--- config.mk ---
export PLATFORM = ihp-sg13g2
export DESIGN_NAME = mission_level_sequencer_flat
export DESIGN_NICKNAME = d
export VERILOG_FILES = /design/src/rtl/mission_level_sequencer_pkg.sv /design/src/rtl/mission_level_sequencer_if.sv /design/src/rtl/mission_level_sequencer_seq_timer.sv /design/src/rtl/mission_level_sequencer.sv /design/src/flat_wrapper.sv
export SDC_FILE = /design/constraint.sdc
export NUM_CORES = 1
export LEC_CHECK = 0
export ABC_AREA = 1
export ABC_CLOCK_PERIOD_IN_PS = 3000
export BUFFER_PORTS_ARGS = -buffer_cell sg13g2_buf_2
export CAP_MARGIN = 40
export CORE_MARGIN = 17
export CORE_UTILIZATION = 58
export DETAILED_ROUTE_END_ITERATION = 6
export PLACE_DENSITY = 0.86
export REMOVE_ABC_BUFFERS = 1
export SLEW_MARGIN = 10
export SYNTH_ARGS = -nofsm -noshare
export SYNTH_HDL_FRONTEND = slang
export SYNTH_SLANG_ARGS = --single-unit
--- constraint.sdc ---
create_clock -name clk -period 3 [get_ports clk]
set_clock_uncertainty 0.2 [all_clocks]
set_input_delay 0.45 -clock clk [delete_from_list [all_inputs] [get_ports clk]]
set_output_delay 0.45 -clock clk [all_outputs]
set_load 0.01 [all_outputs]
--- src/rtl/mission_level_sequencer_pkg.sv ---
// mission_pkg: shared types and constants for the mission level sequencer.
// Holds the FSM state enum, per-level masks, command whitelists and status codes.
package mission_pkg;

    typedef enum logic [3:0] {
        S_IDLE,
        S_L1_SETTLE,
        S_L1_CHECK,
        S_L2_SETTLE,
        S_L2_CHECK,
        S_L2_CMD,
        S_L3_SETTLE,
        S_L3_CHECK,
        S_L3_CMD,
        S_DONE
    } state_t;

    localparam logic [4:0] L1_MASK = 5'b11110;
    localparam logic [4:0] L2_MASK = 5'b11100;
    localparam logic [4:0] L3_MASK = 5'b11000;

    localparam logic [4:0] L2_OFF_ALLOWED = 5'b00010;
    localparam logic [4:0] L3_OFF_ALLOWED = 5'b00110;

    localparam logic [1:0] STAT_RUN   = 2'b00;
    localparam logic [1:0] STAT_OK    = 2'b01;
    localparam logic [1:0] STAT_ABORT = 2'b10;
    localparam logic [1:0] STAT_FAIL  = 2'b11;

    // Clear only those requested bits that the current level lets the operator touch.
    function automatic logic [4:0] cmd_apply(
        input logic [4:0] cur,
        input logic [4:0] req,
        input logic [4:0] allowed
    );
        return cur & ~(req & allowed);
    endfunction

endpackage

--- src/rtl/mission_level_sequencer_if.sv ---
// Operator command channel (valid/ready) for the mission level sequencer.
// cmd_valid/cmd_mask from operator (master), cmd_ready from sequencer (slave).
interface mission_level_sequencer_if;

    logic       cmd_valid;
    logic [4:0] cmd_mask;
    logic       cmd_ready;

    modport master (
        output cmd_valid,
        output cmd_mask,
        input  cmd_ready
    );

    modport slave (
        input  cmd_valid,
        input  cmd_mask,
        output cmd_ready
    );

endinterface

--- src/rtl/mission_level_sequencer_seq_timer.sv ---
// seq_timer: 8-bit loadable down-counter with a zero flag.
// Ports: clk, rst (async high), i_load, i_val[7:0] -> o_zero. Stops at zero.
module seq_timer (
    input  logic       clk,
    input  logic       rst,
    input  logic       i_load,
    input  logic [7:0] i_val,
    output logic       o_zero
);

    logic [7:0] r_cnt;

    always_ff @(posedge clk or posedge rst) begin
        if (rst) begin
            r_cnt <= '0;
        end else if (i_load) begin
            r_cnt <= i_val;
        end else if (r_cnt != 8'd0) begin
            r_cnt <= r_cnt - 8'd1;
        end
    end

    assign o_zero = (r_cnt == 8'd0);

endmodule

--- src/rtl/mission_level_sequencer.sv ---
// mission_level_sequencer: drives the three-level fault-tolerance chain.
// Ports: clk, rst (async high), start, r_in[4:0], lvl_pass[2:0], cmd (slave
// if: cmd_valid, cmd_mask, cmd_ready) -> e_mask, sw1_l2, sw1_l3, sw2_l3,
// lvl_sel, o_out, status, busy. Optional SEQ_CMD_TIMEOUT_EN: a CMD state
// with no handshake for CMD_TIMEOUT cycles advances with an empty mask.
module mission_level_sequencer
    import mission_pkg::*;
#(
    parameter int SETTLE_CYC  = 2,
    parameter int CMD_TIMEOUT = 16
) (
    input  logic                       clk,
    input  logic                       rst,
    input  logic                       start,
    input  logic [4:0]                 r_in,
    input  logic [2:0]                 lvl_pass,
    mission_level_sequencer_if.slave   cmd,
    output logic [4:0]                 e_mask,
    output logic                       sw1_l2,
    output logic                       sw1_l3,
    output logic                       sw2_l3,
    output logic [1:0]                 lvl_sel,
    output logic [4:0]                 o_out,
    output logic [1:0]                 status,
    output logic                       busy
);

    localparam logic [7:0] SETTLE_V = 8'(SETTLE_CYC - 1);
    localparam logic [7:0] TMO_V    = 8'(CMD_TIMEOUT - 1);

    state_t     r_state;
    state_t     w_state_nxt;
    logic [4:0] r_e_mask;
    logic [4:0] w_e_mask_nxt;
    logic       r_sw1_l2;
    logic       w_sw1_l2_nxt;
    logic       r_sw1_l3;
    logic       w_sw1_l3_nxt;
    logic [1:0] r_lvl_sel;
    logic [1:0] w_lvl_sel_nxt;
    logic [4:0] r_o_out;
    logic [4:0] w_o_out_nxt;
    logic [1:0] r_status;
    logic [1:0] w_status_nxt;

    logic       w_tmr_load;
    logic [7:0] w_tmr_val;
    logic       w_tmr_zero;
    logic       w_cmd_ready;
    logic       w_hs;
    logic       w_cmd_go;
    logic [4:0] w_cmd_bits;

    // The same timer paces settle windows and, when enabled, command timeouts.
    seq_timer u_timer (
        .clk    (clk),
        .rst    (rst),
        .i_load (w_tmr_load),
        .i_val  (w_tmr_val),
        .o_zero (w_tmr_zero)
    );

    assign w_cmd_ready = (r_state == S_L2_CMD) || (r_state == S_L3_CMD);
    assign w_hs        = cmd.cmd_valid && w_cmd_ready;

`ifdef SEQ_CMD_TIMEOUT_EN
    // A timeout behaves like a handshake carrying an empty mask.
    assign w_cmd_go   = w_hs || (w_cmd_ready && w_tmr_zero);
    assign w_cmd_bits = w_hs ? cmd.cmd_mask : 5'b00000;
`else
    assign w_cmd_go   = w_hs;
    assign w_cmd_bits = cmd.cmd_mask;
`endif

    always_ff @(posedge clk or posedge rst) begin
        if (rst) begin
            r_state <= S_IDLE;
        end else begin
            r_state <= w_state_nxt;
        end
    end

    always_comb begin
        w_state_nxt   = r_state;
        w_tmr_load    = 1'b0;
        w_tmr_val     = SETTLE_V;
        w_e_mask_nxt  = r_e_mask;
        w_sw1_l2_nxt  = r_sw1_l2;
        w_sw1_l3_nxt  = r_sw1_l3;
        w_lvl_sel_nxt = r_lvl_sel;
        w_o_out_nxt   = r_o_out;
        w_status_nxt  = r_status;
        unique case (r_state)
            S_IDLE, S_DONE: begin
                if (start) begin
                    w_state_nxt   = S_L1_SETTLE;
                    w_tmr_load    = 1'b1;
                    w_e_mask_nxt  = L1_MASK;
                    w_sw1_l2_nxt  = 1'b0;
                    w_sw1_l3_nxt  = 1'b0;
                    w_lvl_sel_nxt = 2'd1;
                    w_o_out_nxt   = 5'b00000;
                    w_status_nxt  = STAT_RUN;
                end
            end
            S_L1_SETTLE: begin
                if (w_tmr_zero) w_state_nxt = S_L1_CHECK;
            end
            S_L1_CHECK: begin
                if (lvl_pass[0]) begin
                    w_o_out_nxt   = r_in & L1_MASK;
                    w_state_nxt   = S_L2_SETTLE;
                    w_tmr_load    = 1'b1;
                    w_e_mask_nxt  = L2_MASK;
                    w_sw1_l2_nxt  = 1'b1;
                    w_lvl_sel_nxt = 2'd2;
                end else begin
                    w_state_nxt  = S_DONE;
                    w_status_nxt = STAT_ABORT;
                end
            end
            S_L2_SETTLE: begin
                if (w_tmr_zero) w_state_nxt = S_L2_CHECK;
            end
            S_L2_CHECK: begin
                if (lvl_pass[1]) begin
                    w_o_out_nxt = r_in & L2_MASK;
                    w_state_nxt = S_L2_CMD;
                    w_tmr_load  = 1'b1;
                    w_tmr_val   = TMO_V;
                end else begin
                    w_state_nxt  = S_DONE;
                    w_status_nxt = STAT_ABORT;
                end
            end
            S_L2_CMD: begin
                if (w_cmd_go) begin
                    w_o_out_nxt   = cmd_apply(r_o_out, w_cmd_bits, L2_OFF_ALLOWED);
                    w_state_nxt   = S_L3_SETTLE;
                    w_tmr_load    = 1'b1;
                    w_e_mask_nxt  = L3_MASK;
                    w_sw1_l3_nxt  = 1'b1;
                    w_lvl_sel_nxt = 2'd3;
                end
            end
            S_L3_SETTLE: begin
                if (w_tmr_zero) w_state_nxt = S_L3_CHECK;
            end
            S_L3_CHECK: begin
                if (lvl_pass[2]) begin
                    w_o_out_nxt = r_in & L3_MASK;
                    w_state_nxt = S_L3_CMD;
                    w_tmr_load  = 1'b1;
                    w_tmr_val   = TMO_V;
                end else begin
                    w_state_nxt  = S_DONE;
                    w_status_nxt = STAT_FAIL;
                end
            end
            S_L3_CMD: begin
                if (w_cmd_go) begin
                    w_o_out_nxt  = cmd_apply(r_o_out, w_cmd_bits, L3_OFF_ALLOWED);
                    w_state_nxt  = S_DONE;
                    w_status_nxt = STAT_OK;
                end
            end
            default: begin
                w_state_nxt = S_IDLE;
            end
        endcase
    end

    always_ff @(posedge clk or posedge rst) begin
        if (rst) begin
            r_e_mask  <= L1_MASK;
            r_sw1_l2  <= 1'b0;
            r_sw1_l3  <= 1'b0;
            r_lvl_sel <= 2'd0;
            r_o_out   <= 5'b00000;
            r_status  <= STAT_RUN;
        end else begin
            r_e_mask  <= w_e_mask_nxt;
            r_sw1_l2  <= w_sw1_l2_nxt;
            r_sw1_l3  <= w_sw1_l3_nxt;
            r_lvl_sel <= w_lvl_sel_nxt;
            r_o_out   <= w_o_out_nxt;
            r_status  <= w_status_nxt;
        end
    end

    assign e_mask        = r_e_mask;
    assign sw1_l2        = r_sw1_l2;
    assign sw1_l3        = r_sw1_l3;
    assign sw2_l3        = 1'b0;
    assign lvl_sel       = r_lvl_sel;
    assign o_out         = r_o_out;
    assign status        = r_status;
    assign busy          = (r_state != S_IDLE) && (r_state != S_DONE);
    assign cmd.cmd_ready = w_cmd_ready;

endmodule

--- src/flat_wrapper.sv ---
// flat-port wrapper written by rule: the top's interface ports become plain ports
module mission_level_sequencer_flat import mission_pkg::*;
#(
    parameter int SETTLE_CYC  = 2,
    parameter int CMD_TIMEOUT = 16
)
  (clk, rst, start, r_in, lvl_pass, e_mask, sw1_l2, sw1_l3, sw2_l3, lvl_sel, o_out, status, busy, cmd_cmd_valid, cmd_cmd_mask, cmd_cmd_ready);
  mission_level_sequencer_if cmd_i ();
  input  logic clk;
  input  logic rst;
  input  logic start;
  input  logic [4:0] r_in;
  input  logic [2:0] lvl_pass;
  output logic [4:0] e_mask;
  output logic sw1_l2;
  output logic sw1_l3;
  output logic sw2_l3;
  output logic [1:0] lvl_sel;
  output logic [4:0] o_out;
  output logic [1:0] status;
  output logic busy;
  input wire logic [$bits(cmd_i.cmd_valid)-1:0] cmd_cmd_valid;
  input wire logic [$bits(cmd_i.cmd_mask)-1:0] cmd_cmd_mask;
  output wire logic [$bits(cmd_i.cmd_ready)-1:0] cmd_cmd_ready;
  assign cmd_i.cmd_valid = cmd_cmd_valid;
  assign cmd_i.cmd_mask = cmd_cmd_mask;
  assign cmd_cmd_ready = cmd_i.cmd_ready;
  mission_level_sequencer #(.SETTLE_CYC(SETTLE_CYC), .CMD_TIMEOUT(CMD_TIMEOUT)) u_core (.clk(clk), .rst(rst), .start(start), .r_in(r_in), .lvl_pass(lvl_pass), .cmd(cmd_i), .e_mask(e_mask), .sw1_l2(sw1_l2), .sw1_l3(sw1_l3), .sw2_l3(sw2_l3), .lvl_sel(lvl_sel), .o_out(o_out), .status(status), .busy(busy));
endmodule
--- ihp-sg13g2_excerpts/config.mk ---
# From ihp-sg13g2/config.mk (excerpt)
# The design's config.mk overrides what is set with ?=.
export DONT_USE_CELLS += \
sg13g2_lgcp_1 \
sg13g2_sighold \
sg13g2_slgcp_1 \
sg13g2_dfrbp_2
export CORE_MARGIN ?= 17.5
export PLACE_DENSITY ?= 0.65
export MIN_ROUTING_LAYER    ?= Metal2
export MAX_ROUTING_LAYER    ?= Metal5
--- ihp-sg13g2_excerpts/tech.lef ---
# From ihp-sg13g2/lef/sg13g2_tech.lef (excerpt)
LAYER Metal2
  TYPE ROUTING ;
  DIRECTION VERTICAL ;
  PITCH 0.48 ;
  WIDTH 0.20 ;
END Metal2
LAYER Metal3
  TYPE ROUTING ;
  DIRECTION HORIZONTAL ;
  PITCH 0.42 ;
  WIDTH 0.20 ;
END Metal3
LAYER Metal4
  TYPE ROUTING ;
  DIRECTION VERTICAL ;
  PITCH 0.48 ;
  WIDTH 0.20 ;
END Metal4
LAYER Metal5
  TYPE ROUTING ;
  DIRECTION HORIZONTAL ;
  PITCH 0.42 ;
  WIDTH 0.20 ;
END Metal5
# From ihp-sg13g2/lef/sg13g2_stdcell.lef (excerpt)
SITE CoreSite
  CLASS CORE ;
  SIZE 0.48 BY 3.78 ;
END CoreSite
--- ihp-sg13g2_excerpts/setRC.tcl ---
# From ihp-sg13g2/setRC.tcl (excerpt)
# kohm/um and pF/um, for estimates until the routed wires are extracted.
set_layer_rc -layer Metal2 -resistance 2.53519E-03 -capacitance 1.69121E-04
set_layer_rc -layer Metal3 -resistance 1.54329E-03 -capacitance 1.82832E-04
set_layer_rc -layer Metal4 -resistance 6.31424E-04 -capacitance 1.66454E-04
set_layer_rc -layer Metal5 -resistance 6.84051E-04 -capacitance 8.57431E-05
set_wire_rc -signal -resistance 2.07259E-03 -capacitance 1.73072E-04
set_wire_rc -clock -resistance 2.48603E-03 -capacitance 1.44812E-04
--- ihp-sg13g2_excerpts/cells.lib ---
/* Excerpt of the cell library that the flow read, with its values unchanged. It holds, for a
   selection of cell families, the type with the most instances after synthesis of the first run.
   Some cells of the worst setup path after layout of the first run are included. Some of that
   path's arcs have their delay table, in full. Other cells, attributes and tables are omitted. */
/* ihp-sg13g2/lib/sg13g2_stdcell_typ_1p20V_25C.lib */
library (sg13g2_stdcell_typ_1p20V_25C) {
  delay_model : table_lookup;
  capacitive_load_unit (1,pf);
  leakage_power_unit : "1pW";
  time_unit : "1ns";
  voltage_unit : "1V";
  input_threshold_pct_fall : 50;
  input_threshold_pct_rise : 50;
  nom_temperature : 25;
  nom_voltage : 1.2;
  output_threshold_pct_fall : 50;
  output_threshold_pct_rise : 50;
  slew_lower_threshold_pct_fall : 20;
  slew_lower_threshold_pct_rise : 20;
  slew_upper_threshold_pct_fall : 80;
  slew_upper_threshold_pct_rise : 80;
  operating_conditions (sg13g2_stdcell_typ_1p20V_25C) {
    process : 1;
    temperature : 25;
    voltage : 1.2;
  }
  lu_table_template (TIMING_DELAY_7x7ds1) {
    variable_1 : input_net_transition;
    variable_2 : total_output_net_capacitance;
  }
  cell (sg13g2_dfrbpq_1) {
    area : 48.9888;
    cell_leakage_power : 510.516;
    pin (Q) {
      direction : "output";
      function : "IQ";
      timing () {
        related_pin : "CLK";
        timing_sense : non_unate;
        timing_type : rising_edge;
        cell_rise (TIMING_DELAY_7x7ds1) {
          index_1 ("0.0186, 0.0966, 0.174, 0.3294, 0.6408, 1.263, 2.5074");
          index_2 ("0.001, 0.0234, 0.039, 0.0648, 0.108, 0.18, 0.3");
          values ( \
            "0.156312, 0.221556, 0.264872, 0.336742, 0.456284, 0.655461, 0.98727", \
            "0.193883, 0.259702, 0.303134, 0.374646, 0.494267, 0.693571, 1.02603", \
            "0.219552, 0.28525, 0.328671, 0.400172, 0.519756, 0.718981, 1.05283", \
            "0.258003, 0.323679, 0.367198, 0.438686, 0.558207, 0.75734, 1.0894", \
            "0.313349, 0.378983, 0.422406, 0.494019, 0.613563, 0.812697, 1.14462", \
            "0.389671, 0.455303, 0.498808, 0.570266, 0.689911, 0.889149, 1.22102", \
            "0.492522, 0.55849, 0.601935, 0.673454, 0.793027, 0.992345, 1.32417" \
          );
        }
      }
    }
    pin (CLK) {
      direction : "input";
      capacitance : 0.00276968;
    }
    pin (D) {
      direction : "input";
      capacitance : 0.00141962;
    }
    pin (RESET_B) {
      direction : "input";
      capacitance : 0.00508666;
    }
    ff (IQ,IQN) {
      clear : "RESET_B'";
      clocked_on : "CLK";
      next_state : "D";
    }
  }
  cell (sg13g2_inv_1) {
    area : 5.4432;
    cell_leakage_power : 63.0032;
    pin (Y) {
      direction : "output";
      function : "!(A)";
    }
    pin (A) {
      direction : "input";
      capacitance : 0.00286745;
    }
  }
  cell (sg13g2_nand2_1) {
    area : 7.2576;
    cell_leakage_power : 81.2456;
    pin (Y) {
      direction : "output";
      function : "!(A*B)";
      timing () {
        related_pin : "A";
        timing_sense : negative_unate;
        timing_type : combinational;
        cell_rise (TIMING_DELAY_7x7ds1) {
          index_1 ("0.0186, 0.0966, 0.174, 0.3294, 0.6408, 1.263, 2.5074");
          index_2 ("0.001, 0.0234, 0.039, 0.0648, 0.108, 0.18, 0.3");
          values ( \
            "0.022718, 0.0868603, 0.130096, 0.20142, 0.320847, 0.520133, 0.85146", \
            "0.0437056, 0.129513, 0.174291, 0.246105, 0.365471, 0.565524, 0.89649", \
            "0.0541793, 0.163308, 0.213434, 0.287968, 0.407899, 0.606988, 0.938816", \
            "0.0673349, 0.215685, 0.278617, 0.36541, 0.493274, 0.695091, 1.0268", \
            "0.0822709, 0.29173, 0.37664, 0.49014, 0.644312, 0.865312, 1.20561", \
            "0.0964593, 0.388683, 0.511224, 0.665425, 0.871485, 1.1448, 1.53076", \
            "0.10454, 0.507495, 0.681373, 0.905076, 1.19194, 1.56387, 2.05647" \
          );
        }
      }
    }
    pin (A) {
      direction : "input";
      capacitance : 0.00288593;
    }
    pin (B) {
      direction : "input";
      capacitance : 0.00297812;
    }
  }
  cell (sg13g2_nor2_1) {
    area : 7.2576;
    cell_leakage_power : 82.9235;
    pin (Y) {
      direction : "output";
      function : "!(A+B)";
    }
    pin (A) {
      direction : "input";
      capacitance : 0.00304068;
    }
    pin (B) {
      direction : "input";
      capacitance : 0.00291906;
    }
  }
}
* Yosys cells after proc, flatten, opt, wreduce, memory -nomap -nowiden *
Cells that the tools add are included.

word-level totals
  register bits = 28
  output and inout port bits = 19
  logic and storage cells = 102

cells by class
  add/subtract/negate cells = 1
  equal/unequal tests = 22
  muxes and demuxes = 47
  bitwise gates (word level) = 4
  reduce and logical (&&, ||, !) cells = 20

operator list
  operator                                          number
  two-way mux 5 bit                                 9
  two-way mux 4 bit                                 10
  one-hot mux 4 bit (9 select lines)                1
  one-hot mux 5 bit (6 select lines)                1
  inequality test 2 bit, second input constant      10
  == test 4 x 3 -> 1 bit, second input constant     4
  two-way mux 2 bit                                 8
  two-way mux 8 bit                                 2
  one-hot mux 8 bit (2 select lines)                1
  one-hot mux 5 bit (3 select lines)                1
  AND reduction 6 bit                               2
  bitwise AND 5 bit                                 2
  one-hot mux 2 bit (5 select lines)                1
  two-way mux 1 bit                                 9
  == test 4 x 2 -> 1 bit, second input constant     2
  == test 4 bit, second input constant              2
  zero test 8 bit                                   1
  nonzero test 8 bit                                1
  subtractor 8 x 1 -> 8 bit, second input constant  1
  AND reduction 7 bit                               1
  one-hot mux 2 bit (3 select lines)                1
  AND reduction 3 bit                               2
  nonzero test 2 bit                                3
  nonzero test 6 bit                                1
  15 further kinds                                  18

* Longest topological paths before layout *
Gate-level depths: netlist of the first run.

  depth after elaboration = 6
  gate-level depth with buffers = 11
  mapped depth without buffers = 11

* By module *
A second synthesis of the first run with hierarchy kept.

second synthesis, totals
  cells, all modules = 211
  area total of the unflattened synthesis = 2696.2 um^2

by module, submodules not included
  module                   times used  cells an instance  area each (um^2)  seq. area each (um^2)
  mission_level_sequencer  1           148                1867.0            783.8
  seq_timer                1           63                 829.2             391.9

* Worst setup path before layout of the first run *
No wires, ideal clock.

  kind = in2reg
  start = in lvl_pass[1]
  end = reg u_core.u_timer.r_cnt[1]
  library setup time = 0.125 ns
  arrival = 1.025 ns
  data required time = 2.675 ns
  slack = 1.649 ns
  stages on the path = 7
  cells stage by stage = nor2b_1 -> nor2_1 -> nand2_1 -> nor2_2 -> inv_2 -> nor2_1 -> a21oi_1

on the way
  cells in the longest elaborated chain, start to end = 3
  elaborated cells on any way between the ends = 6
  classes of those cells = mux (5); reduce/logical (1)

RTL lines
  item                                                                                      RTL line                                 source
  start: declaration                                                                        flat_wrapper.sv:13                       input logic [2:0] lvl_pass;
  two-way mux 1 bit or two-way mux 4 bit (tied branches)                                    mission_level_sequencer.sv:126           if (lvl_pass[1]) begin
  one-hot mux 1 bit (5 select lines) or one-hot mux 8 bit (2 select lines) (tied branches)  mission_level_sequencer.sv:93            unique case (r_state)
  two-way mux 8 bit or nonzero test 2 bit (tied branches)                                   -
  end signal: assignment                                                                    mission_level_sequencer_seq_timer.sv:17  r_cnt <= i_val;
  end signal: assignment                                                                    mission_level_sequencer_seq_timer.sv:19  r_cnt <= r_cnt - 8'd1;
  end: declaration                                                                          mission_level_sequencer_seq_timer.sv:11  logic [7:0] r_cnt;

Several ways; a longest one is shown, not always the timed one.
A chain may end at the register's enable or synchronous reset.

* Final worst setup path of the first run *
  start = reg u_core.r_state[2]
  end = out cmd_cmd_ready

on the way
  cells in the longest elaborated chain, start to end = 2
  elaborated cells on any way between the ends = 3
  classes of those cells = eq/ne (2); reduce/logical (1)

RTL lines
  item                                                     RTL line                       source
  start: declaration                                       mission_level_sequencer.sv:31  state_t r_state;
  start signal: assignment                                 mission_level_sequencer.sv:79  r_state <= w_state_nxt;
  == test 4 x 3 -> 1 bit or == test 4 bit (tied branches)  mission_level_sequencer.sv:63  assign w_cmd_ready = (r_state == S_L2_CMD) || (r_state == S_L3_CMD);
  logical OR 1 bit (*)                                     mission_level_sequencer.sv:63
  end: declaration                                         flat_wrapper.sv:24             output wire logic [$bits(cmd_i.cmd_ready)-1:0] cmd_cmd_ready;

Every way passes the cells marked *; elsewhere a longest branch is shown, timed or not.

* Use of the excerpt's cells after synthesis of the first run *
instances and area
  cell type         number  total area (um^2)
  nand2_1           49      355.6
  dfrbpq_1          24      1175.7
  inv_1             22      119.8
  nor2_1            21      152.4
  other types (20)  71      687.7
  all cells         187     2491.2

* Worst setup path after layout of the first run, arc by arc *
With extracted wires. A load is pins plus wire; the timer also models wire resistance, so a delay can differ from the table's value at that load.

start of the path
  kind = reg2out
  clock arrival at the launching flip-flop = 0.2025 ns

arc by arc
  cell type  timing arc  edges       wire delay to the input (ns)  input slew (ns)  output load (pF)  arc delay (ns)
  dfrbpq_1   CLK->Q      rise->rise  0.0000                        0.0717           0.0200            0.2375
  nand2_1    B->Y        rise->fall  0.0003                        0.0888           0.0191            0.1414
  inv_1      A->Y        fall->rise  0.0001                        0.1223           0.0122            0.0906
  nand2_1    A->Y        rise->fall  0.0001                        0.0744           0.0169            0.1223
  nand2_1    A->Y        fall->rise  0.0002                        0.1160           0.0133            0.0966
  buf_2      A->X        rise->rise  0.0002                        0.0791           0.0118            0.1019

end of the path
  arrival = 0.9939 ns
  data required time = 2.3500 ns
  slack = 1.3561 ns

==> impl_metrics.env, run 1 <==
export IMPL_hpwlAfterDp_um=3790
export IMPL_setup_viol=0
export IMPL_via_count=1228
export IMPL_cts_buffers=5
export IMPL_critPathMaxStageDelay_ns=0.24
export IMPL_first_iter_violations=93
export IMPL_arrival_ns=0.99
export IMPL_layout_drive_gt1_share_pct=17.4
export IMPL_avgSynthCellArea_um2=13.3
export IMPL_boundaryPins=36
export IMPL_pre_cts_ws_ns=1.43
export IMPL_crit_buf_inv=2
export IMPL_synth_top_cells_by_count="nand2_1, dfrbpq_1, inv_1, nor2_1, nand3_1"
export IMPL_netlist_area_um2=2490
export IMPL_routed_via_density=5.61
export IMPL_power_leakage_nw=83.8
export IMPL_critPathMostFrequentCell="nand2_1"
export IMPL_crit_path_top_delay_cell="dfrbpq_1"
export IMPL_dieWidth_um=99.5
export IMPL_tap_cells=0
export IMPL_routabilityCongestion=0.534
export IMPL_yosys_warnings=1
export IMPL_clkTransAtPathRegs_ns=0.07
export IMPL_setup_ws_ns=1.36
export IMPL_die_y_um=99.5
export IMPL_detail_route_wirelength_um=4560
export IMPL_fillers=196
export IMPL_wire_per_inst_um=20.8
export IMPL_ys_seq_area_share_pct=47.2
export IMPL_ir_drop_v=0.00512
export IMPL_antenna_left=0
export IMPL_ctsResizeCount=0
export IMPL_cp_cell_sequence="nand2_1 > inv_1 > nand2_1 > nand2_1 > buf_2"
export IMPL_first_global_vias=1234
export IMPL_final_seq_area_um2=1180
export IMPL_synth_seq_cells=24
export IMPL_p_per_area_nw_per_um2=448
export IMPL_metal2_length_um=2550
export IMPL_hold_viol=0
export IMPL_required_ns=2.35
export IMPL_antenna_found_initial=0
export IMPL_wl_metal3_um=1850
export IMPL_diodes=0
export IMPL_synth_cell_type_count=24
export IMPL_fmax_mhz=608
export IMPL_period_needed_ns=1.64
export IMPL_post_route_drc_count=0
export IMPL_drt_pass1_iterations=4
export IMPL_htreeDepth=2
export IMPL_post_route_period_util_pct=54.8
export IMPL_dp_cells=214
export IMPL_cts_sinks=24
export IMPL_crit_family="simple AND/OR/NAND/NOR gates"
export IMPL_numPortBuffers=26
export IMPL_yosys_area_top_type="dfrbpq_1"
export IMPL_root_buffer="buf_2"
export IMPL_grt_overflow_total=0
export IMPL_finalPower_w=0.00125
export IMPL_synthTopCellsByArea="dfrbpq_1, nand2_1, nor2_1, inv_1, nand3_1"
export IMPL_maxSlewViolCount=0
export IMPL_grt_start_max_net_pins=9
export IMPL_worstSetupPathType="reg -> out"
export IMPL_drv_cap=0
export IMPL_holdCritPathClass="reg -> reg"
export IMPL_cts_tree="built"
export IMPL_multi_input_area_um2=1140
export IMPL_startpoint_type="flip-flop"
export IMPL_cts_path_max_buffers=2
export IMPL_crit_path_end_kind="output port"
export IMPL_clk_latency_ns=0.20
export IMPL_rsz0062_at_grt="no"
export IMPL_cp_max_fo=4
export IMPL_setup_tns_ns=0
export IMPL_nets=238
export IMPL_drv_fanout=0
export IMPL_core_um2=3920
export IMPL_outcome="complete, no violations"
export IMPL_grtUsageTotal_pct=6.76
export IMPL_wl_metal4_um=152
export IMPL_yosys_area_top_type_share_pct=47.2
export IMPL_synth_most_common_cell="nand2_1"
export IMPL_areaGrowthSynthToFinish_pct=11.6
export IMPL_start_util_pct=63.6
export IMPL_maxSlewHeadroom_pct=91.2
export IMPL_fp_row_count=16
export IMPL_grt_pass1_wl_um=7190
export IMPL_cts_setup_buffers=0
export IMPL_synth_cells=187
export IMPL_holdBufCountCts=0
export IMPL_layout_cells_non_filler=219
export IMPL_worst_pin_slew_ns=0.221
export IMPL_dieArea_um2=9910
export IMPL_ys_flop_type="dfrbpq_1"
## final timing paths
check                      slack (ns)               startpoint                       to  cells past startpoint
setup / recovery                 1.36        u_core.r_state[2]            cmd_cmd_ready                      5
hold / removal                   0.09  u_core.u_timer.r_cnt[7]  u_core.u_timer.r_cnt[7]                      2
setup reg to reg                 1.45  u_core.u_timer.r_cnt[0]        u_core.r_state[2]                      8
hold reg to reg                  0.09  u_core.u_timer.r_cnt[7]  u_core.u_timer.r_cnt[7]                      2
max in group asynchronous        1.74                      rst          u_core.o_out[1]                      4
min in group asynchronous        0.41                      rst  u_core.u_timer.r_cnt[2]                      2
## registers in the layout, indices dropped and copies added (netlist names)
name	count
u_core.e_mask	2
u_core.lvl_sel	2
u_core.o_out	4
u_core.r_state	4
u_core.status	2
u_core.sw1_l2	1
u_core.sw1_l3	1
u_core.u_timer.r_cnt	8
## placed cells by master (no fill, tap or decap)
| cell type | instances |
|---|---|
| dfrbpq_1 | 24 |
| buf_2 | 31 |
| tiehi | 2 |
| nand4_1 | 4 |
| nor2_2 | 2 |
| nor3_2 | 1 |
| buf_1 | 3 |
| a21o_1 | 1 |
| xnor2_1 | 3 |
| tielo | 3 |
| nor2_1 | 21 |
| inv_2 | 1 |
| nand3_1 | 11 |
| nand2b_1 | 6 |
| o21ai_1 | 7 |
| nand3b_1 | 2 |
| nand2_1 | 49 |
| nor3_1 | 6 |
| nand2_2 | 2 |
| nor2b_1 | 4 |
| inv_1 | 22 |
| xor2_1 | 1 |
| a21oi_1 | 10 |
| nor2b_2 | 1 |
| and2_1 | 2 |
## cell type report
class,instances,share of cell area (%)
Timing Repair Buffer,29,9.27
Inverter,23,4.57
Clock buffer,5,1.63
Tie cell,5,1.31
Sequential cell,24,42.3
Multi-Input combinational cell,133,40.9
## per-stage QoR
stage          cell area (µm²)  hold slack [ns]  util [%]
2_1_floorplan             2480           0.0540         -
3_3_place_gp              2730           0.0617      69.8
3_5_place_dp              2730           0.0688      69.8
4_1_cts                   2780           0.0891      70.9
5_1_grt                   2780            0.111      70.9
6_report                  2780           0.0868      70.9
## worst min-delay path, delay by kind of cell (launching register included)
kind	cells	cell delay, ns
compound gates	1	0.03
flops	1	0.20
simple gates	1	0.04
## layer usage
metal,share of wire (%),global-route usage (%)
Metal2,56,18.5
Metal5,0,0
Metal4,3.3,0
Metal3,41,9.66
## report_power, final
group,internal (W),switching [W]
Clock,0.0000334,0.0000621
Combinational,0.000189,0.000312
Sequential,0.000602,0.0000457
Total,0.000825,0.000420
## logic make-up (layout without fill, tap and decap cells)
logic type | count (synthesis) | after routing | share of synthesized area, %
flip-flops | 24 | 24 | 47.2
AO/OA/AOI/OAI | 18 | 18 | 6.70
other | 2 | 5 | 0.583
AND/OR/NAND/NOR | 111 | 111 | 36.6
buffers and inverters | 28 | 57 | 6.55
XOR/XNOR | 4 | 4 | 2.33
(Power assumes the default switching activity.)
==> inputs of run 2 (changes only) <==
ABC_CLOCK_PERIOD_IN_PS = 1400   (was 3000)
CORE_UTILIZATION = 49   (was 58)
PLACE_DENSITY = 0.77   (was 0.86)
clock period = 1.4 ns   (was 3 ns; I/O delays follow)
==> run 2 against run 1 <==
  * First-iteration DRC count up 1.1%
  * Register-to-register slack worse by 1.4 ns
  * Critical endpoint is now u_core.o_out[2]
  * Hold slack worse by 0.020 ns
  * Largest power group unchanged
  * Clock-buffer cell count unchanged
==> impl_metrics.env, run 2 (synthesized netlist as in run 1, its figures left out) <==
export IMPL_die_y_um=105
export IMPL_clk_latency_ns=0.19
export IMPL_routed_via_density=5.14
export IMPL_fillers=278
export IMPL_clkTransAtPathRegs_ns=0.04
export IMPL_final_cell_mix="nand2_1, buf_2, buf_1"
export IMPL_p_sw_w=0.000961
export IMPL_tap_cells=0
export IMPL_fmax_mhz=752
export IMPL_final_util_pct=64.4
export IMPL_grt_pass1_wl_um=7490
export IMPL_cts_tree="built"
export IMPL_detail_route_wirelength_um=4530
export IMPL_post_route_period_util_pct=94.9
export IMPL_holdCritPathClass="in -> async"
export IMPL_via_count=1255
export IMPL_hold_viol=0
export IMPL_layout_drive_gt1_share_pct=28.7
export IMPL_power_leakage_nw=119
export IMPL_wire_per_inst_um=18.6
export IMPL_setup_viol=0
export IMPL_period_needed_ns=1.33
export IMPL_metal2_length_um=2510
export IMPL_layout_cells_non_filler=244
export IMPL_wl_metal4_um=59
export IMPL_regMostFlops="u_core.u_timer.r_cnt"
export IMPL_nets=263
export IMPL_internal_power_w=0.00196
export IMPL_power_frac_clock_pct=9.3
export IMPL_r2r_cells=10
export IMPL_cp_max_fo=6
export IMPL_crit_path_end_kind="flip-flop"
export IMPL_setup_tns_ns=0
export IMPL_first_iter_violations=94
export IMPL_boundaryPins=36
export IMPL_maxSlewViolCount=0
export IMPL_drv_cap=0
export IMPL_start_util_pct=51.9
export IMPL_pwr_share_seq_pct=47.9
export IMPL_antenna_left=0
export IMPL_grt_start_max_net_pins=9
export IMPL_drt_pass1_iterations=4
export IMPL_worst_pin_slew_ns=0.207
export IMPL_startpoint_type="flip-flop"
export IMPL_dieWidth_um=105
export IMPL_numPortBuffers=26
export IMPL_fp_row_count=18
export IMPL_cts_buffers=5
export IMPL_grt_overflow_total=0
export IMPL_core_um2=4800
export IMPL_routabilityCongestion=0.489
export IMPL_htreeDepth=2
export IMPL_required_ns=1.27
export IMPL_hpwlAfterDp_um=3600
export IMPL_cts_sinks=24
export IMPL_ir_drop_v=0.0109
export IMPL_wl_metal3_um=1970
export IMPL_swShare_pct=32.9
export IMPL_arrival_ns=1.20
export IMPL_diodes=0
export IMPL_layout_commonest_cell="nand2_1"
export IMPL_largest_reg_flops=8
export IMPL_grtUsageTotal_pct=6.15
export IMPL_post_route_drc_count=0
export IMPL_dieArea_um2=11100
export IMPL_p_per_area_nw_per_um2=945
export IMPL_maxSlewHeadroom_pct=91.7
export IMPL_outcome="complete, no violations"
export IMPL_worstSetupPathType="reg -> reg"
export IMPL_areaGrowthSynthToFinish_pct=24.2
export IMPL_antenna_found_initial=0
export IMPL_cts_path_max_buffers=2
export IMPL_root_buffer="buf_4"
export IMPL_combinationalPowerShare_pct=42.8
export IMPL_first_global_vias=1289
export IMPL_drv_fanout=0
export IMPL_holdBufCountCts=0
export IMPL_dp_cells=229
[run 2: cell types whose count changed in the layout (fill, tap and decap cells not counted), sizes merged]
cell and delta:
buf +25
[run 2: timing repair]
action                     4_1_cts  5_1_grt
setup endpoints to repair        3       24
pin swaps                        1        6
setup buffers                    1        9
resized for setup                0       29
[run 2: layout make-up]
class / instances / area (µm²) / share of cell area (%)
Inverter: 23 / 131 / 4.22
Sequential cell: 24 / 1180 / 38.2
Timing Repair Buffer: 54 / 454 / 14.7
Tie cell: 5 / 36.3 / 1.17
Clock buffer: 5 / 72.6 / 2.35
Multi-Input combinational cell: 133 / 1220 / 39.4
[run 2: power by group through the flow]
| stage | Combinational, W | Clock (W) | Sequential (W) |
|---|---|---|---|
| after CTS | 0.00113 | 0.000283 | 0.00139 |
| after detailed placement | 0.00112 | 0 | 0.00140 |
| after floorplan | 0.000745 | 0 | 0.00140 |
| after global routing | 0.00143 | 0.000309 | 0.00142 |
| final | 0.00125 | 0.000271 | 0.00140 |
| after global placement | 0.00110 | 0 | 0.00140 |
[run 2: worst paths after layout]
kind | from | to | slack, ns
worst max-delay path | u_core.r_state[0] | u_core.o_out[2] | 0.07
worst min-delay path | rst | u_core.u_timer.r_cnt[1] | 0.07
worst max register to register | u_core.r_state[0] | u_core.o_out[2] | 0.07
worst min register to register | u_core.u_timer.r_cnt[7] | u_core.u_timer.r_cnt[7] | 0.08
max in group asynchronous | rst | u_core.lvl_sel[1] | 0.65
min in group clk | r_in[4] | u_core.o_out[4] | 0.07
[run 2: metal layers]
layer | track usage, % | share of wire [%] | vias to the layer above
Metal3 | 10.0 | 43 | 10
Metal2 | 15.2 | 55 | 527
Metal1 | - | - | 718
Metal5 | 0 | 0 | -
Metal4 | 0 | 1.3 | 0
[run 2: worst max-delay path, cell delays in order (launching register included)]
cell and delay (ns):
dfrbpq_1 0.23, inv_2 0.06, nand3_1 0.05, buf_4 0.11, inv_1 0.06, nand2_1 0.06, nand2_2 0.08, nor2b_2 0.11
buf_2 0.11, nand4_1 0.09, nand2_1 0.06
[run 2: through the flow]
step / instance area (µm²) / hold WS (ns) / power [W] / setup WS [ns]
after global routing: 3090 / 0.0608 / 0.00316 / -0.0157
after detailed placement: 2850 / 0.0710 / 0.00252 / -0.0173
final: 3090 / 0.0672 / 0.00292 / 0.0710
after floorplan: 2480 / 0.0540 / 0.00215 / 0.126
after global placement: 2850 / 0.0636 / 0.00249 / 0.0233
after CTS: 2930 / 0.0630 / 0.00280 / 0.0129
==> inputs of run 3 (changes only) <==
ABC_AREA = not set   (was 1)
ABC_CLOCK_PERIOD_IN_PS = not set   (was 1400)
CORE_UTILIZATION = 55   (was 49)
PLACE_DENSITY = 0.81   (was 0.77)
clock period = 1.35 ns   (was 1.4 ns; I/O delays follow)
==> run 3 against run 2 <==
  * Critical path type unchanged
  * The run now ends with setup timing unresolved
  * Register-to-register slack got worse by 0.098 ns
  * Clock power is 5% higher
  * Largest power group is now combinational logic
  * Total power increased by 32%
  * Maximum frequency fell by 3.5%
  * Critical endpoint is now u_core.u_timer.r_cnt[7]
  * Via count is 42% higher
==> impl_metrics.env, run 3 <==
export IMPL_ys_seq_area_share_pct=41.2
export IMPL_period_needed_ns=1.38
export IMPL_dieWidth_um=106
export IMPL_fp_row_count=18
export IMPL_crit_path_top_delay_cell="dfrbpq_2"
export IMPL_avgSynthCellArea_um2=14.5
export IMPL_via_count=1784
export IMPL_worstHoldEndpoint="u_core.o_out[4]"
export IMPL_post_route_drc_count=0
export IMPL_diodes=0
export IMPL_drv_fanout=0
export IMPL_place_area_um2=3280
export IMPL_synth_cell_type_count=33
export IMPL_metal2_length_um=3590
export IMPL_numPortBuffers=26
export IMPL_cts_path_max_buffers=2
export IMPL_setup_viol=5
export IMPL_hold_viol=0
export IMPL_routed_via_density=6.24
export IMPL_yosys_area_top_type_share_pct=41.2
export IMPL_finalPower_w=0.00386
export IMPL_synth_top_cells_by_count="o21ai_1, dfrbpq_1, a21oi_1"
export IMPL_ys_flop_type="dfrbpq_1"
export IMPL_cp_max_fo=5
export IMPL_largest_reg_flops=8
export IMPL_dieArea_um2=11200
export IMPL_maxSlewViolCount=0
export IMPL_startpoint_type="flip-flop"
export IMPL_layout_drive_gt1_share_pct=26.6
export IMPL_regMostFlops="u_core.u_timer.r_cnt"
export IMPL_arrival_ns=1.25
export IMPL_ir_drop_v=0.00741
export IMPL_wire_per_inst_um=24.0
export IMPL_drt_pass1_iterations=4
export IMPL_start_util_pct=58.7
export IMPL_synthTopCellsByArea="dfrbpq_1, o21ai_1, a21oi_1, nand2_1, nor2_1"
export IMPL_cts_sinks=24
export IMPL_maxSlewHeadroom_pct=90.8
export IMPL_root_buffer="buf_4"
export IMPL_wl_metal3_um=2510
export IMPL_die_y_um=106
export IMPL_boundaryPins=36
export IMPL_cts_tree="built"
export IMPL_crit_family="simple AND/OR/NAND/NOR gates"
export IMPL_grt_start_max_net_pins=9
export IMPL_first_iter_violations=181
export IMPL_synth_seq_cells=24
export IMPL_violations="setup timing"
export IMPL_nets=305
export IMPL_htreeDepth=2
export IMPL_rsz0062_at_grt="yes"
export IMPL_synth_cells=197
export IMPL_yosys_warnings=1
export IMPL_crit_path_end_kind="flip-flop"
export IMPL_areaGrowthSynthToFinish_pct=30.1
export IMPL_holdCritPathClass="in -> reg"
export IMPL_cp_cell_sequence="buf_2 > inv_2 > buf_1 > nand3_1 > o21ai_1 > and2_2 > nor3_2 > and3_1"
export IMPL_synth_most_common_cell="o21ai_1"
export IMPL_antenna_left=0
export IMPL_grt_overflow_total=0
export IMPL_antenna_found_initial=0
export IMPL_r2r_cells=8
export IMPL_p_per_area_nw_per_um2=1040
export IMPL_power_leakage_nw=102
export IMPL_detail_route_wirelength_um=6860
export IMPL_design_area_um2=3720
export IMPL_clk_latency_ns=0.19
export IMPL_hold_depth=3
export IMPL_worstHoldStart="r_in[4]"
export IMPL_worstSetupPathType="reg -> reg"
export IMPL_cts_buffers=5
export IMPL_fmax_mhz=726
export IMPL_crit_buf_inv=3
export IMPL_routed_top_layer="Metal5"
export IMPL_setup_ws_ns=-0.0266
export IMPL_reg2reg_slack_ns=-0.03
export IMPL_core_um2=4870
export IMPL_clkTransAtPathRegs_ns=0.05
export IMPL_hpwlAfterDp_um=4930
export IMPL_rr_endpoint="u_core.u_timer.r_cnt[7]"
export IMPL_critPathMaxStageDelay_ns=0.23
export IMPL_wl_metal4_um=749
export IMPL_post_route_period_util_pct=102
export IMPL_yosys_area_top_type="dfrbpq_1"
export IMPL_worst_pin_slew_ns=0.230
export IMPL_tap_cells=0
export IMPL_first_global_vias=1591
export IMPL_grt_pass1_wl_um=9780
export IMPL_routabilityCongestion=0.506
export IMPL_grtUsageTotal_pct=7.88
export IMPL_layout_commonest_cell="buf_1"
export IMPL_drv_cap=0
export IMPL_required_ns=1.22
export IMPL_netlist_area_um2=2860
export IMPL_final_cell_mix="buf_1, buf_2, o21ai_1"
export IMPL_r2r_start="u_core.r_state[2]"
export IMPL_outcome="complete, but fails checks"
[run 3: worst max-delay path by stage]
stage | start | end | slack [ns] | depth (start not counted)
floorplan | u_core.r_state[1] | u_core.status[0] | -0.07 | 6
global placement | u_core.r_state[2] | u_core.u_timer.r_cnt[7] | 0.008 | 7
detailed placement | u_core.r_state[2] | u_core.u_timer.r_cnt[7] | -0.06 | 7
CTS | u_core.r_state[3] | cmd_cmd_ready | -0.01 | 6
global route | u_core.r_state[2] | u_core.u_timer.r_cnt[7] | -0.10 | 8
finish | u_core.r_state[2] | u_core.u_timer.r_cnt[7] | -0.03 | 8
[run 3: through the flow]
stage / instances / worst slack, ns / hold WS (ns) / util, % / setup TNS (ns)
6_report: 286 / -0.0266 / 0.0760 / 76.4 / -0.0644
3_5_place_dp: 254 / -0.0624 / 0.0762 / 67.4 / -0.311
2_1_floorplan: 187 / -0.0724 / 0.0803 / - / -0.114
5_1_grt: 286 / -0.101 / 0.0714 / 76.4 / -0.959
3_3_place_gp: 254 / 0.00786 / 0.0747 / 67.4 / 0
4_1_cts: 262 / -0.0110 / 0.0688 / 70.5 / -0.0110
[run 3: worst reg2reg max path, stage by stage, from the launching register on]
cell	delay (ns)
dfrbpq_2	0.23
buf_2	0.10
inv_2	0.05
buf_1	0.09
nand3_1	0.05
o21ai_1	0.10
and2_2	0.13
nor3_2	0.15
and3_1	0.16
[run 3: cell families (layout without fill, tap and decap cells)]
group	Yosys count	count (layout)	share of synthesized area, %
other cells	2	5	0.508
mux	4	4	2.54
compound gates	58	58	20.6
buf+inv	27	113	8.20
flops	24	24	41.2
simple gates	82	82	27.0
[run 3: timing repair]
action	in CTS	in global routing
pin swaps	3	17
setup endpoints to repair	18	23
setup buffers	2	25
hold endpoints to repair	1	0
resized for setup	12	17
hold buffers	1	0
[run 3: layout make-up]
| cell class | instances | area (µm²) |
|---|---|---|
| Clock buffer | 5 | 72.6 |
| Fill cell | 201 | 1150 |
| Timing Repair Buffer | 94 | 862 |
| Sequential cell | 24 | 1180 |
| Multi-Input combinational cell | 144 | 1480 |
| Tie cell | 5 | 36.3 |
| Inverter | 14 | 78.0 |
[run 3: power breakdown]
part | switching [W] | total (W) | internal (W)
Combinational | 0.00104 | 0.00208 | 0.00104
Clock | 0.000148 | 0.000285 | 0.000137
Sequential | 0.000146 | 0.00150 | 0.00135
[run 3: per-layer routing]
layer,track usage [%],up-vias
Metal1,-,867
Metal2,22.1,800
Metal3,10.5,115
Metal4,0.437,2
Metal5,0,-
